$ cat src/rtl/bch_pkg.sv
// Shared BCH(15,7,2) constants, GF(16) arithmetic helpers and receive FSM state type.
package bch_pkg;

  localparam int unsigned BCH_N = 15;
  localparam int unsigned BCH_K = 7;
  localparam logic [8:0]  GEN_MASK  = 9'b111010001;
  localparam logic [4:0]  GF16_POLY = 5'b10011;

  typedef logic [3:0] gf16;

  typedef enum logic {IDLE, SHIFT} bch_rx_state_e;

  function automatic gf16 gf16_mul_alpha(input gf16 a);
    gf16 r;
    r = {a[2:0], 1'b0};
    if (a[3]) r = r ^ GF16_POLY[3:0];
    return r;
  endfunction

  // Columns are alpha^3..alpha^6 reduced mod x^4+x+1
  function automatic gf16 gf16_mul_alpha3(input gf16 a);
    return {a[0] ^ a[3], a[2] ^ a[3], a[1] ^ a[2], a[1]};
  endfunction

endpackage

$ cat src/rtl/bch_syndrome_accum.sv
// One Horner syndrome accumulator: acc = acc*alpha^k xor bit, with k = 1 or 3.
module bch_syndrome_accum
  import bch_pkg::*;
#(
  parameter bit USE_ALPHA3 = 1'b0
) (
  input  logic i_clk,
  input  logic i_rst_n,
  input  logic i_clr,
  input  logic i_en,
  input  logic i_bit,
  output gf16  o_acc
);

  gf16 r_acc;
  gf16 w_mul;

  assign w_mul = USE_ALPHA3 ? gf16_mul_alpha3(r_acc) : gf16_mul_alpha(r_acc);

  // Clear and first bit share one cycle: the frame's first bit seeds the accumulator
  always_ff @(posedge i_clk or negedge i_rst_n) begin
    if (!i_rst_n)  r_acc <= '0;
    else if (i_en) r_acc <= (i_clr ? 4'b0000 : w_mul) ^ {3'b000, i_bit};
  end

  assign o_acc = r_acc;

endmodule

$ cat src/rtl/bch_rx_frame_deserializer.sv
// Serial BCH(15,7) receive front end with a one-entry output buffer.
// Define BCH_RX_SYNDROME_EN to compute S1/S3 on the fly; otherwise they read as zero.
module bch_rx_frame_deserializer
  import bch_pkg::*;
(
  input  logic          clk,
  input  logic          rst_n,
  input  logic          bit_in,
  input  logic          bit_valid,
  input  logic          frame_start,
  output logic          out_valid,
  input  logic          out_ready,
  output logic [14:0]   codeword,
  output logic [3:0]    s1,
  output logic [3:0]    s3,
  output logic          syndrome_zero,
  output logic          overrun
);

  localparam int unsigned N = BCH_N;

  bch_rx_state_e r_state, w_state_nxt;
  logic [3:0]    r_cnt, w_cnt_nxt;
  logic [N-1:0]  r_sh, w_sh_nxt;
  logic          w_start, w_done;
  logic          r_load_pend;
  logic          r_out_valid, r_overrun;
  logic [N-1:0]  r_codeword;

  always_comb begin
    w_state_nxt = r_state;
    w_cnt_nxt   = r_cnt;
    w_sh_nxt    = r_sh;
    w_start     = 1'b0;
    w_done      = 1'b0;
    if (bit_valid) begin
      if (frame_start) begin
        w_start     = 1'b1;
        w_state_nxt = SHIFT;
        w_cnt_nxt   = 4'd1;
        w_sh_nxt    = {{(N-1){1'b0}}, bit_in};
      end else if (r_state == SHIFT) begin
        w_sh_nxt = {r_sh[N-2:0], bit_in};
        if (r_cnt == 4'(N-1)) begin
          w_done      = 1'b1;
          w_state_nxt = IDLE;
          w_cnt_nxt   = '0;
        end else begin
          w_cnt_nxt = r_cnt + 4'd1;
        end
      end
    end
  end

  always_ff @(posedge clk or negedge rst_n) begin
    if (!rst_n) begin
      r_state     <= IDLE;
      r_cnt       <= '0;
      r_sh        <= '0;
      r_load_pend <= 1'b0;
    end else begin
      r_state     <= w_state_nxt;
      r_cnt       <= w_cnt_nxt;
      r_sh        <= w_sh_nxt;
      r_load_pend <= w_done;
    end
  end

  // Completed frame sits in r_sh/accumulators for one cycle, then moves to the buffer
  logic w_load;
  assign w_load = r_load_pend && (!r_out_valid || out_ready);

  always_ff @(posedge clk or negedge rst_n) begin
    if (!rst_n) begin
      r_out_valid <= 1'b0;
      r_overrun   <= 1'b0;
      r_codeword  <= '0;
    end else begin
      r_overrun <= r_load_pend && !w_load;
      if (w_load) begin
        r_out_valid <= 1'b1;
        r_codeword  <= r_sh;
      end else if (r_out_valid && out_ready) begin
        r_out_valid <= 1'b0;
      end
    end
  end

  assign out_valid = r_out_valid;
  assign overrun   = r_overrun;
  assign codeword  = r_codeword;

`ifdef BCH_RX_SYNDROME_EN
  gf16  w_a1, w_a3;
  gf16  r_s1, r_s3;
  logic w_acc_en;

  assign w_acc_en = bit_valid && (frame_start || r_state == SHIFT);

  bch_syndrome_accum #(.USE_ALPHA3(1'b0)) u_acc_s1 (
    .i_clk(clk), .i_rst_n(rst_n), .i_clr(w_start), .i_en(w_acc_en),
    .i_bit(bit_in), .o_acc(w_a1)
  );

  bch_syndrome_accum #(.USE_ALPHA3(1'b1)) u_acc_s3 (
    .i_clk(clk), .i_rst_n(rst_n), .i_clr(w_start), .i_en(w_acc_en),
    .i_bit(bit_in), .o_acc(w_a3)
  );

  always_ff @(posedge clk or negedge rst_n) begin
    if (!rst_n) begin
      r_s1 <= '0;
      r_s3 <= '0;
    end else if (w_load) begin
      r_s1 <= w_a1;
      r_s3 <= w_a3;
    end
  end

  assign s1            = r_s1;
  assign s3            = r_s3;
  assign syndrome_zero = (r_s1 == 4'd0) && (r_s3 == 4'd0);
`else
  assign s1            = '0;
  assign s3            = '0;
  assign syndrome_zero = 1'b1;
`endif

endmodule

$ cat config.mk
export PLATFORM = ihp-sg13g2
export DESIGN_NAME = bch_rx_frame_deserializer
export DESIGN_NICKNAME = d
export VERILOG_FILES = /design/src/rtl/bch_pkg.sv /design/src/rtl/bch_syndrome_accum.sv /design/src/rtl/bch_rx_frame_deserializer.sv
export SDC_FILE = /design/constraint.sdc
export NUM_CORES = 1
export LEC_CHECK = 0
export ABC_AREA = 1
export BUFFER_PORTS_ARGS = -buffer_cell sg13g2_buf_1
export CAP_MARGIN = 20
export CORE_UTILIZATION = 49
export DETAILED_ROUTE_END_ITERATION = 12
export PLACE_DENSITY = 0.87
export SYNTH_ARGS = -nofsm -noshare
export SYNTH_HDL_FRONTEND = slang
export SYNTH_SLANG_ARGS = --single-unit
$ cat constraint.sdc
create_clock -name clk -period 0.8 [get_ports clk]
set_input_delay 0.08 -clock clk [delete_from_list [all_inputs] [get_ports clk]]
set_output_delay 0.08 -clock clk [all_outputs]
set_load 0.01 [all_outputs]
# After elaboration in Yosys (flattened, before gate mapping)
# Index checks and enable logic that the tools add are counted.
# W data, S select, Z words.
[word_totals]
reg_bits = 38
in_bits = 6
wordCells = 32
[op_classes]
n_mux = 14
n_addsub = 1
n_reduce_logical = 9
eq_ne = 1
[ops]
columns = ["op", "count"]
rows = [
  ["$mux W15", 2],
  ["$mux W4", 3],
  ["$mux W1", 9],
  ["$add A4 B1 Y4 const B", 1],
  ["$eq A4 B4 Y1 const B", 1],
  ["$reduce_bool A2 Y1", 2],
  ["$logic_and A1 B1 Y1", 3],
  ["$logic_not A1 Y1", 2],
  ["$reduce_and A2 Y1", 1],
  ["$logic_or A1 B1 Y1", 1],
]

# Logic depth before layout (Yosys ltp)
# Gate-level depths: netlist of run 1.
[logic_depth]
depth_word = 5
mapped_depth = 6
ltp_nobuf = 6

# Worst setup path before layout of run 1
# Ideal clock, no wire load.
[synth_timing]
kind = "reg2reg"
from = "register r_state"
to = "register r_sh[10]"
path_buffers = 1
stages_incl_launch_ff = 6
setup_slack_ns = 0.102
synth_period_minus_slack_ns = 0.698
arrival_time_ns = 0.572
path_cell_list = "dfrbpq_1 > nand2_2 > nor2_2 > buf_8 > nand2_1 > o21ai_1"
[synth_between]
elab_chain_cells = 2
[synth_lines]
columns = ["element", "line", "rtl"]
rows = [
  ["from (decl)", "bch_rx_frame_deserializer.sv:22", "bch_rx_state_e r_state, w_state_nxt;"],
  ["from (signal assigned)", "bch_rx_frame_deserializer.sv:62", "r_state <= w_state_nxt;"],
  ["$reduce_bool A2 Y1 (no line)", "-", ""],
  ["$reduce_and A2 Y1 (no line)", "-", ""],
  ["to (signal assigned)", "bch_rx_frame_deserializer.sv:64", "r_sh <= w_sh_nxt;"],
  ["to (decl)", "bch_rx_frame_deserializer.sv:24", "logic [N-1:0] r_sh, w_sh_nxt;"],
]
# No other way between the ends.
# A chain may end at the register's enable or synchronous reset.

# Worst setup path after layout of run 1
[layout_timing]
from = "register r_out_valid, in the netlist out_valid"
to = "register r_codeword[4], in the netlist codeword[4]"
[layout_between]
elab_chain_cells = 3
[layout_lines]
columns = ["element", "line", "rtl"]
rows = [
  ["from (decl)", "bch_rx_frame_deserializer.sv:27", "logic r_out_valid, r_overrun;"],
  ["from (signal assigned)", "bch_rx_frame_deserializer.sv:75", "r_out_valid <= 1'b0;"],
  ["from (signal assigned)", "bch_rx_frame_deserializer.sv:81", "r_out_valid <= 1'b1;"],
  ["from (signal assigned)", "bch_rx_frame_deserializer.sv:84", "r_out_valid <= 1'b0;"],
  ["$logic_not A1 Y1", "bch_rx_frame_deserializer.sv:71", "assign w_load = r_load_pend && (!r_out_valid || out_ready);"],
  ["$logic_or A1 B1 Y1", "bch_rx_frame_deserializer.sv:71", ""],
  ["$logic_and A1 B1 Y1", "bch_rx_frame_deserializer.sv:71", ""],
  ["to (signal assigned)", "bch_rx_frame_deserializer.sv:82", "r_codeword <= r_sh;"],
  ["to (decl)", "bch_rx_frame_deserializer.sv:28", "logic [N-1:0] r_codeword;"],
]
# No other way between the ends.

==> results of run 1 <==
[metal layers]
metal,share of wire,track usage,vias up
Metal5,0,0,-
Metal4,0.0067,0,0
Metal3,0.42,0.0800,8
Metal2,0.58,0.128,512
Metal1,-,-,650
[cells in the mapped netlist, drive strengths merged]
cell	n
xor2	1
o21ai	32
nand3	3
buf	15
dfrbpq	38
tielo	1
nand2	46
nor2b	4
nand3b	1
inv	20
nand2b	3
nor3	1
nor2	4
tiehi	1
[where the power goes]
group          internal [mW]  switching [mW]
Sequential              2.69          0.0477
Combinational          0.106           0.140
Clock                  0.419           0.404
Total                   3.21           0.592
[registers in the layout, indices dropped and copies added (netlist names)]
signal / flops
r_cnt: 4
overrun: 1
r_state: 1
codeword: 15
r_load_pend: 1
out_valid: 1
r_sh: 15
[worst max path at each step]
stage	slack, ns	start	depth (start not counted)	endpoint
5_1_grt	-0.02	out_valid	6	codeword[4]
3_3_place_gp	0.05	frame_start	5	r_sh[7]
3_5_place_dp	0.03	out_valid	6	codeword[0]
2_1_floorplan	0.10	r_state	5	r_sh[10]
4_1_cts	0.02	out_valid	6	codeword[3]
6_report	0.05	out_valid	6	codeword[4]
[cells by family (layout without fill, tap and decap cells)]
logic type / Yosys count / in the layout / synth area share
AOI/OAI and AO/OA: 32 / 32 / 0.0988
xor gates and xnor gates: 1 / 1 / 0.00494
buffers and inverters: 35 / 81 / 0.0926
DFF: 38 / 38 / 0.633
other: 2 / 9 / 0.00494
and+or+nand+nor: 62 / 62 / 0.165
[what timing repair did]
action / 4_1_cts / 5_1_grt
setup endpoints to repair: 0 / 23
gates resized for setup: 0 / 11
setup buffers: 0 / 8
[final cells by class]
class / count / area share
Clock buffer: 9 / 0.0382
Inverter: 20 / 0.0318
Multi-Input combinational cell: 95 / 0.234
Tie cell: 9 / 0.0191
Clock inverter: 2 / 0.00318
Timing Repair Buffer: 50 / 0.128
Sequential cell: 38 / 0.546
[critical path, delay by kind of cell, from the launching register on]
kind,cells,cell delay [ns]
AND/OR/NAND/NOR,3,0.19
buffers and inverters,2,0.19
flip-flops,1,0.18
AO/OA/AOI/OAI,1,0.04
==> flow_summary.json, run 1 <==
{
  "status": "completed",
  "worstSetupPathType": "reg -> reg",
  "worstHoldPathCells": 3,
  "fmax_mhz": 1340,
  "cp_cell_sequence": "nand2b_1 -> nand2_2 -> buf_2 -> buf_1 -> nand2_1 -> o21ai_1",
  "wl_metal3_um": 1870,
  "tightest_slew_ns": 0.135,
  "fin_ws_ns": 0.0537,
  "postLayoutCoreUtil": 0.589,
  "grt_use_total": 0.0505,
  "cp_slowest_stage_delay_ns": 0.18,
  "yosys.area.top_type_share": 0.633,
  "rows": 20,
  "cts_root_buf": "buf_4",
  "die_h_um": 112,
  "slew_headroom": 0.946,
  "ir_drop_mv": 7.49,
  "antenna_cells": 0,
  "drc": 0,
  "place.gp.congestion": 0.460,
  "start_kind": "register",
  "syn_area_per_cell_um2": 17.3,
  "antenna_found_initial": 0,
  "cts_tree": "built",
  "coreArea_um2": 5810,
  "initial_core_util": 0.506,
  "synth_area_um2": 2940,
  "stdcell_count": 223,
  "rsz0062_at_grt": "yes",
  "reg2reg_to": "codeword[4]",
  "yosys-top-cells-area": "dfrbpq_1, nand2_1, o21ai_1, inv_1, buf_8",
  "postCtsHoldBufs": 0,
  "ys_types": 18,
  "htree_num_levels": 3,
  "final_nets": 229,
  "fin_crit_ns": 0.746,
  "grt_pass1_wl_um": 6990,
  "wire_per_inst_um": 20.1,
  "cts.path.max_buffers": 2,
  "power_mw": 3.81,
  "final_common_cell": "nand2_1",
  "setup.worst_path.end_class": "register",
  "timing.rr.start": "out_valid",
  "portBuffers": 22,
  "path_clk_slew_ns": 0.04,
  "drv_fanout": 0,
  "leakagePower_nw": 165,
  "nWellTaps": 0,
  "fin_crit_sh": 0.933,
  "hpwl_um": 3370,
  "final_cell_mix": "nand2_1, buf_1, dfrbpq_1, o21ai_1, inv_1",
  "synth_seq_area_share": 0.633,
  "regArea_um2": 1870,
  "drt-total-wl_um": 4480,
  "maxCapViolations": 0,
  "first_global_vias": 1154,
  "drtIter0Drc": 44,
  "hold_viol": 0,
  "hold_path_startpoint": "bit_in",
  "grt-ovfl-total": 0,
  "rrSetupSlack_ns": 0.05,
  "antenna_left": 0,
  "setup_viol": 0,
  "multi_input_area_um2": 802,
  "layout-drive-gt1-share": 0.143,
  "dp.cells": 204,
  "grt_max_degree": 9,
  "tns_ns": 0,
  "io_pins": 32,
  "yosysWarnings": 1,
  "ff2ff_path_depth": 6,
  "worstHoldPathType": "in -> reg",
  "n_fill_cell": 311,
  "area_delta_synth_final_pct": 16.4,
  "clk_latency_ns": 0.22,
  "num_vias": 1170,
  "postPlaceCellArea_um2": 3180,
  "die_x_um": 112,
  "crit_required_ns": 0.89,
  "yosysTopAreaCell": "dfrbpq_1",
  "final_area_um2": 3420,
  "timing.hold.ws_ns": 0.0342,
  "worstPathArrival_ns": 0.83,
  "fin_skew_ns": 0.00408,
  "critPathSlowestCell": "dfrbpq_1",
  "clock_sinks": 38,
  "ys_seq_elements": 38,
  "numCtsBuffers": 9,
  "route.metal4.wl_um": 30,
  "wl_metal2_um": 2580,
  "first_pass_iters": 4,
  "finalMaxSlewViolations": 0,
  "dieArea_um2": 12600,
  "netlist_instances": 170,
  "crit_fanout": 4,
  "min_to": "r_sh[0]",
  "pwr_density_cell_nw_per_um2": 1110,
  "via_per_inst": 5.25,
  "pre_cts_slack_ns": 0.0325
}
(Power assumes the default switching activity.)
==> run 2: changes to the inputs <==
- CORE_UTILIZATION: 49 -> 55
- PLACE_DENSITY: 0.87 -> 0.91
- clock period: 0.8 -> 0.9 ns (I/O delays scaled with it)
==> run 2 against run 1 <==
  * Wire length shrank 5.1%
  * Critical path depth fell by 1
  * Die area is 7.6% lower
  * Cell count fell by 4.5%
  * Design area is 3.5% lower
  * Combinational power decreased by 18%
  * Clock skew rose by 0.00071 ns
  * Via count fell by 5.5%
  * Maximum frequency decreased by 6.3%
  * Utilization rose by 8.0 points
  * Largest cell class unchanged
  * Largest power group unchanged
==> flow_summary.json, run 2 (synthesized netlist as in run 1, its figures left out) <==
{
  "final_cell_mix": "nand2_1, dfrbpq_1, o21ai_1, buf_1, inv_1",
  "setup_viol": 0,
  "postLayoutCoreUtil": 0.670,
  "portBuffers": 22,
  "tightest_slew_ns": 0.213,
  "cp_slowest_stage_delay_ns": 0.20,
  "antenna_cells": 0,
  "drtIter0Drc": 100,
  "status": "completed",
  "clock_sinks": 38,
  "fin_skew_ns": 0.00479,
  "area_delta_synth_final_pct": 12.3,
  "leakagePower_nw": 118,
  "grt_max_degree": 9,
  "cts_root_buf": "buf_4",
  "num_vias": 1106,
  "rsz0062_at_grt": "no",
  "worstPathArrival_ns": 0.88,
  "slew_headroom": 0.915,
  "ir_drop_mv": 11.2,
  "fin_crit_sh": 0.885,
  "numCtsBuffers": 9,
  "route.metal4.wl_um": 43,
  "first_global_vias": 1154,
  "grt_use_total": 0.0539,
  "crit_fanout": 8,
  "postPlaceCellArea_um2": 3150,
  "antenna_found_initial": 0,
  "cp_cell_sequence": "nand2_2 -> nor2_2 -> buf_2 -> nand2_1 -> o21ai_1",
  "fin_crit_ns": 0.796,
  "finalMaxSlewViolations": 0,
  "crit_path_start": "r_state",
  "tns_ns": 0,
  "n_fill_cell": 238,
  "antenna_left": 0,
  "die_h_um": 108,
  "critPathSlowestCell": "dfrbpq_1",
  "hpwl_um": 3370,
  "dp.cells": 202,
  "nWellTaps": 0,
  "initial_core_util": 0.596,
  "pwr_density_cell_nw_per_um2": 1020,
  "final_nets": 219,
  "drc": 0,
  "fin_ws_ns": 0.104,
  "timing.rr.start": "r_state",
  "layout-drive-gt1-share": 0.0986,
  "postCtsSetupRepairBufs": 0,
  "io_pins": 32,
  "pre_cts_slack_ns": 0.0684,
  "final_area_um2": 3300,
  "via_per_inst": 5.19,
  "start_kind": "register",
  "cts.path.max_buffers": 2,
  "first_pass_iters": 4,
  "wl_metal2_um": 2370,
  "coreArea_um2": 4930,
  "place.gp.congestion": 0.500,
  "setup.worst_path.end_class": "register",
  "worstSetupPathType": "reg -> reg",
  "hold_viol": 0,
  "clk_latency_ns": 0.22,
  "die_x_um": 108,
  "grt-ovfl-total": 0,
  "drv_fanout": 0,
  "wl_metal3_um": 1850,
  "drt-total-wl_um": 4250,
  "final_common_cell": "nand2_1",
  "multi_input_area_um2": 795,
  "rows": 18,
  "maxCapViolations": 0,
  "path_clk_slew_ns": 0.04,
  "dieArea_um2": 11700,
  "htree_num_levels": 3,
  "stdcell_count": 213,
  "cts_tree": "built",
  "wire_per_inst_um": 20.0,
  "crit_required_ns": 0.98,
  "fmax_mhz": 1260,
  "regArea_um2": 1860,
  "grt_pass1_wl_um": 7010,
  "hold_path_startpoint": "bit_in",
  "worstHoldPathType": "in -> reg"
}
[run 2: repair_timing]
action                                  in CTS  in global routing
resized for setup                            0                  4
endpoints found under the hold margin        0                  0
endpoints found under the setup margin       0                 15
hold buffers                                 0                  0
[run 2: worst paths after layout]
path                               end  slack, ns  cells past startpoint
max in group asynchronous    out_valid       0.47                      2
setup / recovery              r_sh[12]       0.10                      5
hold / removal                 r_sh[0]       0.03                      3
min in group asynchronous  codeword[5]       0.15                      1
hold reg to reg                r_sh[1]       0.28                      2
setup reg to reg              r_sh[12]       0.10                      5
[run 2: metrics by stage]
step | hold slack, ns | power (mW)
4_1_cts | 0.0277 | 3.37
2_1_floorplan | 0.164 | 2.60
6_report | 0.0321 | 3.36
3_5_place_dp | 0.256 | 2.65
5_1_grt | 0.0114 | 3.46
3_3_place_gp | 0.256 | 2.64
[run 2: where the power goes]
part	total (mW)	switching, mW	internal, mW
clock network	0.736	0.363	0.372
registers	2.42	0.0387	2.38
logic	0.202	0.118	0.0834
total	3.36	0.520	2.84
[run 2: area by class of cell]
cell class                      instances  area share
Clock inverter                          2     0.00330
Timing Repair Buffer                   40       0.100
Clock buffer                            9      0.0396
Multi-Input combinational cell         95       0.241
Inverter                               20      0.0330
Tie cell                                9      0.0198
Sequential cell                        38       0.564
[run 2: layer usage]
layer	vias up	track usage	part of all wire
Metal5	-	0	0
Metal4	0	0	0.010
Metal3	6	0.0811	0.43
Metal2	470	0.143	0.56
Metal1	630	-	-
[run 2: critical path, delay by kind of cell, from the launching register on]
family	cells	cell delay, ns
and+or+nand+nor	3	0.28
DFF	1	0.20
buffers and inverters	1	0.14
AOI/OAI and AO/OA	1	0.05
==> run 3: changes to the inputs <==
- ABC_AREA: 1 -> not set
- PLACE_DENSITY: 0.91 -> 0.92
==> run 3 against run 2 <==
  * Total power about the same
  * Setup slack got worse by 0.063 ns
  * Combinational power decreased by 4%
  * Cell count decreased by 18%
  * Largest power group unchanged
==> flow_summary.json, run 3 <==
{
  "synth-compound-area-share": 0.0945,
  "antenna_left": 0,
  "grt_pass1_wl_um": 7200,
  "drc": 0,
  "synth_seq_area_share": 0.657,
  "muxShareOfSynthArea": 0.106,
  "synthXorXnorAreaFrac": 0,
  "leakagePower_nw": 123,
  "first_global_vias": 1101,
  "die_h_um": 107,
  "start_kind": "register",
  "p_switching_mw": 0.528,
  "status": "completed",
  "min_to": "r_sh[0]",
  "ys_seq_elements": 38,
  "tightest_slew_ns": 0.182,
  "power.clock.fraction": 0.214,
  "clk_latency_ns": 0.21,
  "fin_skew_ns": 0.00382,
  "dieArea_um2": 11400,
  "grt_max_degree": 9,
  "synth-simple-area-share": 0.0518,
  "postLayoutCoreUtil": 0.671,
  "initial_core_util": 0.583,
  "hold_viol": 0,
  "n_fill_cell": 208,
  "num_vias": 1094,
  "setup.worst_path.end_class": "register",
  "fin_crit_sh": 0.955,
  "grt-ovfl-total": 0,
  "hold_path_startpoint": "bit_in",
  "critPathSlowestCell": "dfrbpq_2",
  "numCtsBuffers": 9,
  "netlist_instances": 129,
  "worstHoldPathCells": 2,
  "yosysTopAreaCell": "dfrbpq_1",
  "fin_crit_ns": 0.859,
  "rsz0062_at_grt": "no",
  "regArea_um2": 1860,
  "coreArea_um2": 4870,
  "antenna_cells": 0,
  "drtIter0Drc": 125,
  "maxCapViolations": 0,
  "yosys.area.top_type_share": 0.657,
  "wire_per_inst_um": 26.7,
  "cts.path.max_buffers": 2,
  "worstHoldPathType": "in -> reg",
  "syn_area_per_cell_um2": 22.0,
  "drv_fanout": 0,
  "antenna_found_initial": 0,
  "final_area_um2": 3270,
  "hpwl_um": 3330,
  "grt_use_total": 0.0605,
  "swShare": 0.157,
  "worstPathArrival_ns": 0.96,
  "synth_comb_area_leader": "multiplexers",
  "pwr_density_cell_nw_per_um2": 1030,
  "crit_fanout": 8,
  "layout-drive-gt1-share": 0.190,
  "internal_power_mw": 2.83,
  "nWellTaps": 0,
  "seq_power_share": 0.728,
  "via_per_inst": 6.29,
  "synthTopCellsByCount": "dfrbpq_1, inv_1, a22oi_1",
  "cp_num_buf_inv": 3,
  "postPlaceCellArea_um2": 3080,
  "drt-total-wl_um": 4650,
  "tns_ns": 0,
  "multi_input_area_um2": 729,
  "reg2reg_to": "r_sh[10]",
  "ff2ff_path_depth": 5,
  "yosysWarnings": 1,
  "cp_cell_sequence": "o21ai_1 -> buf_4 -> buf_8 -> a22oi_1 -> inv_1",
  "ys.flop_type": "dfrbpq_1",
  "pwr-share-comb": 0.058,
  "crit_required_ns": 1.00,
  "worstSetupPathType": "reg -> reg",
  "finalMaxSlewViolations": 0,
  "final_nets": 180,
  "rows": 18,
  "timing.rr.start": "r_state",
  "htree_num_levels": 3,
  "place.gp.congestion": 0.498,
  "ir_drop_mv": 5.09,
  "die_x_um": 107,
  "final_common_cell": "dfrbpq_1",
  "slew_headroom": 0.928,
  "first_pass_iters": 4,
  "clock_sinks": 38,
  "cp_slowest_stage_delay_ns": 0.21,
  "rrSetupSlack_ns": 0.04,
  "ys_types": 23,
  "timing.hold.ws_ns": 0.0687,
  "cts_tree": "built",
  "yosysMostFrequentCell": "dfrbpq_1",
  "io_pins": 32,
  "fmax_mhz": 1160,
  "yosys-top-cells-area": "dfrbpq_1, mux2_1, a22oi_1, inv_1, mux2_2",
  "final_cell_mix": "dfrbpq_1, buf_1, inv_1, a22oi_1, mux2_1",
  "critical_path.top_delay_family": "buffers and inverters",
  "portBuffers": 22,
  "cts_root_buf": "buf_4",
  "synth_area_um2": 2840,
  "setup_viol": 0,
  "path_clk_slew_ns": 0.04,
  "area_delta_synth_final_pct": 15.2
}
[run 3: cells by family (layout without fill, tap and decap cells)]
logic type	Yosys count	count (layout)
buf+inv	32	70
flops	38	38
compound gates	26	26
simple gates	15	15
mux	16	16
other cells	2	9
[run 3: power by group through the flow]
stage	clock network (mW)	logic (mW)	registers (mW)
after floorplan	0	0.108	2.45
after global placement	0	0.162	2.45
after detailed placement	0	0.176	2.46
after CTS	0.742	0.178	2.43
after global routing	0.809	0.217	2.44
final	0.719	0.193	2.44
[run 3: area by class of cell]
class,count,share of cell area
Timing Repair Buffer,40,0.111
Tie cell,9,0.0200
Clock inverter,2,0.00333
Clock buffer,9,0.0400
Sequential cell,38,0.571
Multi-Input combinational cell,57,0.223
Inverter,19,0.0317
[run 3: what timing repair did]
action | CTS | global route
gates resized for setup | 0 | 5
hold buffers | 0 | 0
endpoints found under the setup margin | 1 | 14
pin swaps | 1 | 2
setup buffers | 1 | 2
[run 3: per-stage QoR]
step	worst slack, ns	instances	power (mW)
2_1_floorplan	0.160	136	2.56
3_3_place_gp	0.0970	160	2.62
3_5_place_dp	0.0158	160	2.64
4_1_cts	0.00821	172	3.35
5_1_grt	0.00229	174	3.47
6_report	0.0408	174	3.35
[run 3: layer usage]
metal   up-vias  track usage  share of wire  wire (µm)
Metal5        -            0              0          0
Metal3       70       0.0847           0.42       1930
Metal1      544            -              -          -
Metal2      480        0.163           0.49       2270
Metal4        0      0.00471          0.096        448
[run 3: how the worst max path moves through the flow]
stage             from        to  slack, ns  cells after the start
4_1_cts        r_state   r_sh[5]      0.008                      5
5_1_grt        r_state   r_sh[5]      0.002                      5
6_report       r_state  r_sh[10]       0.04                      5
3_5_place_dp   r_state   r_sh[8]       0.02                      5
2_1_floorplan  r_state  r_sh[11]       0.16                      5
3_3_place_gp   r_state   r_sh[8]        0.1                      5
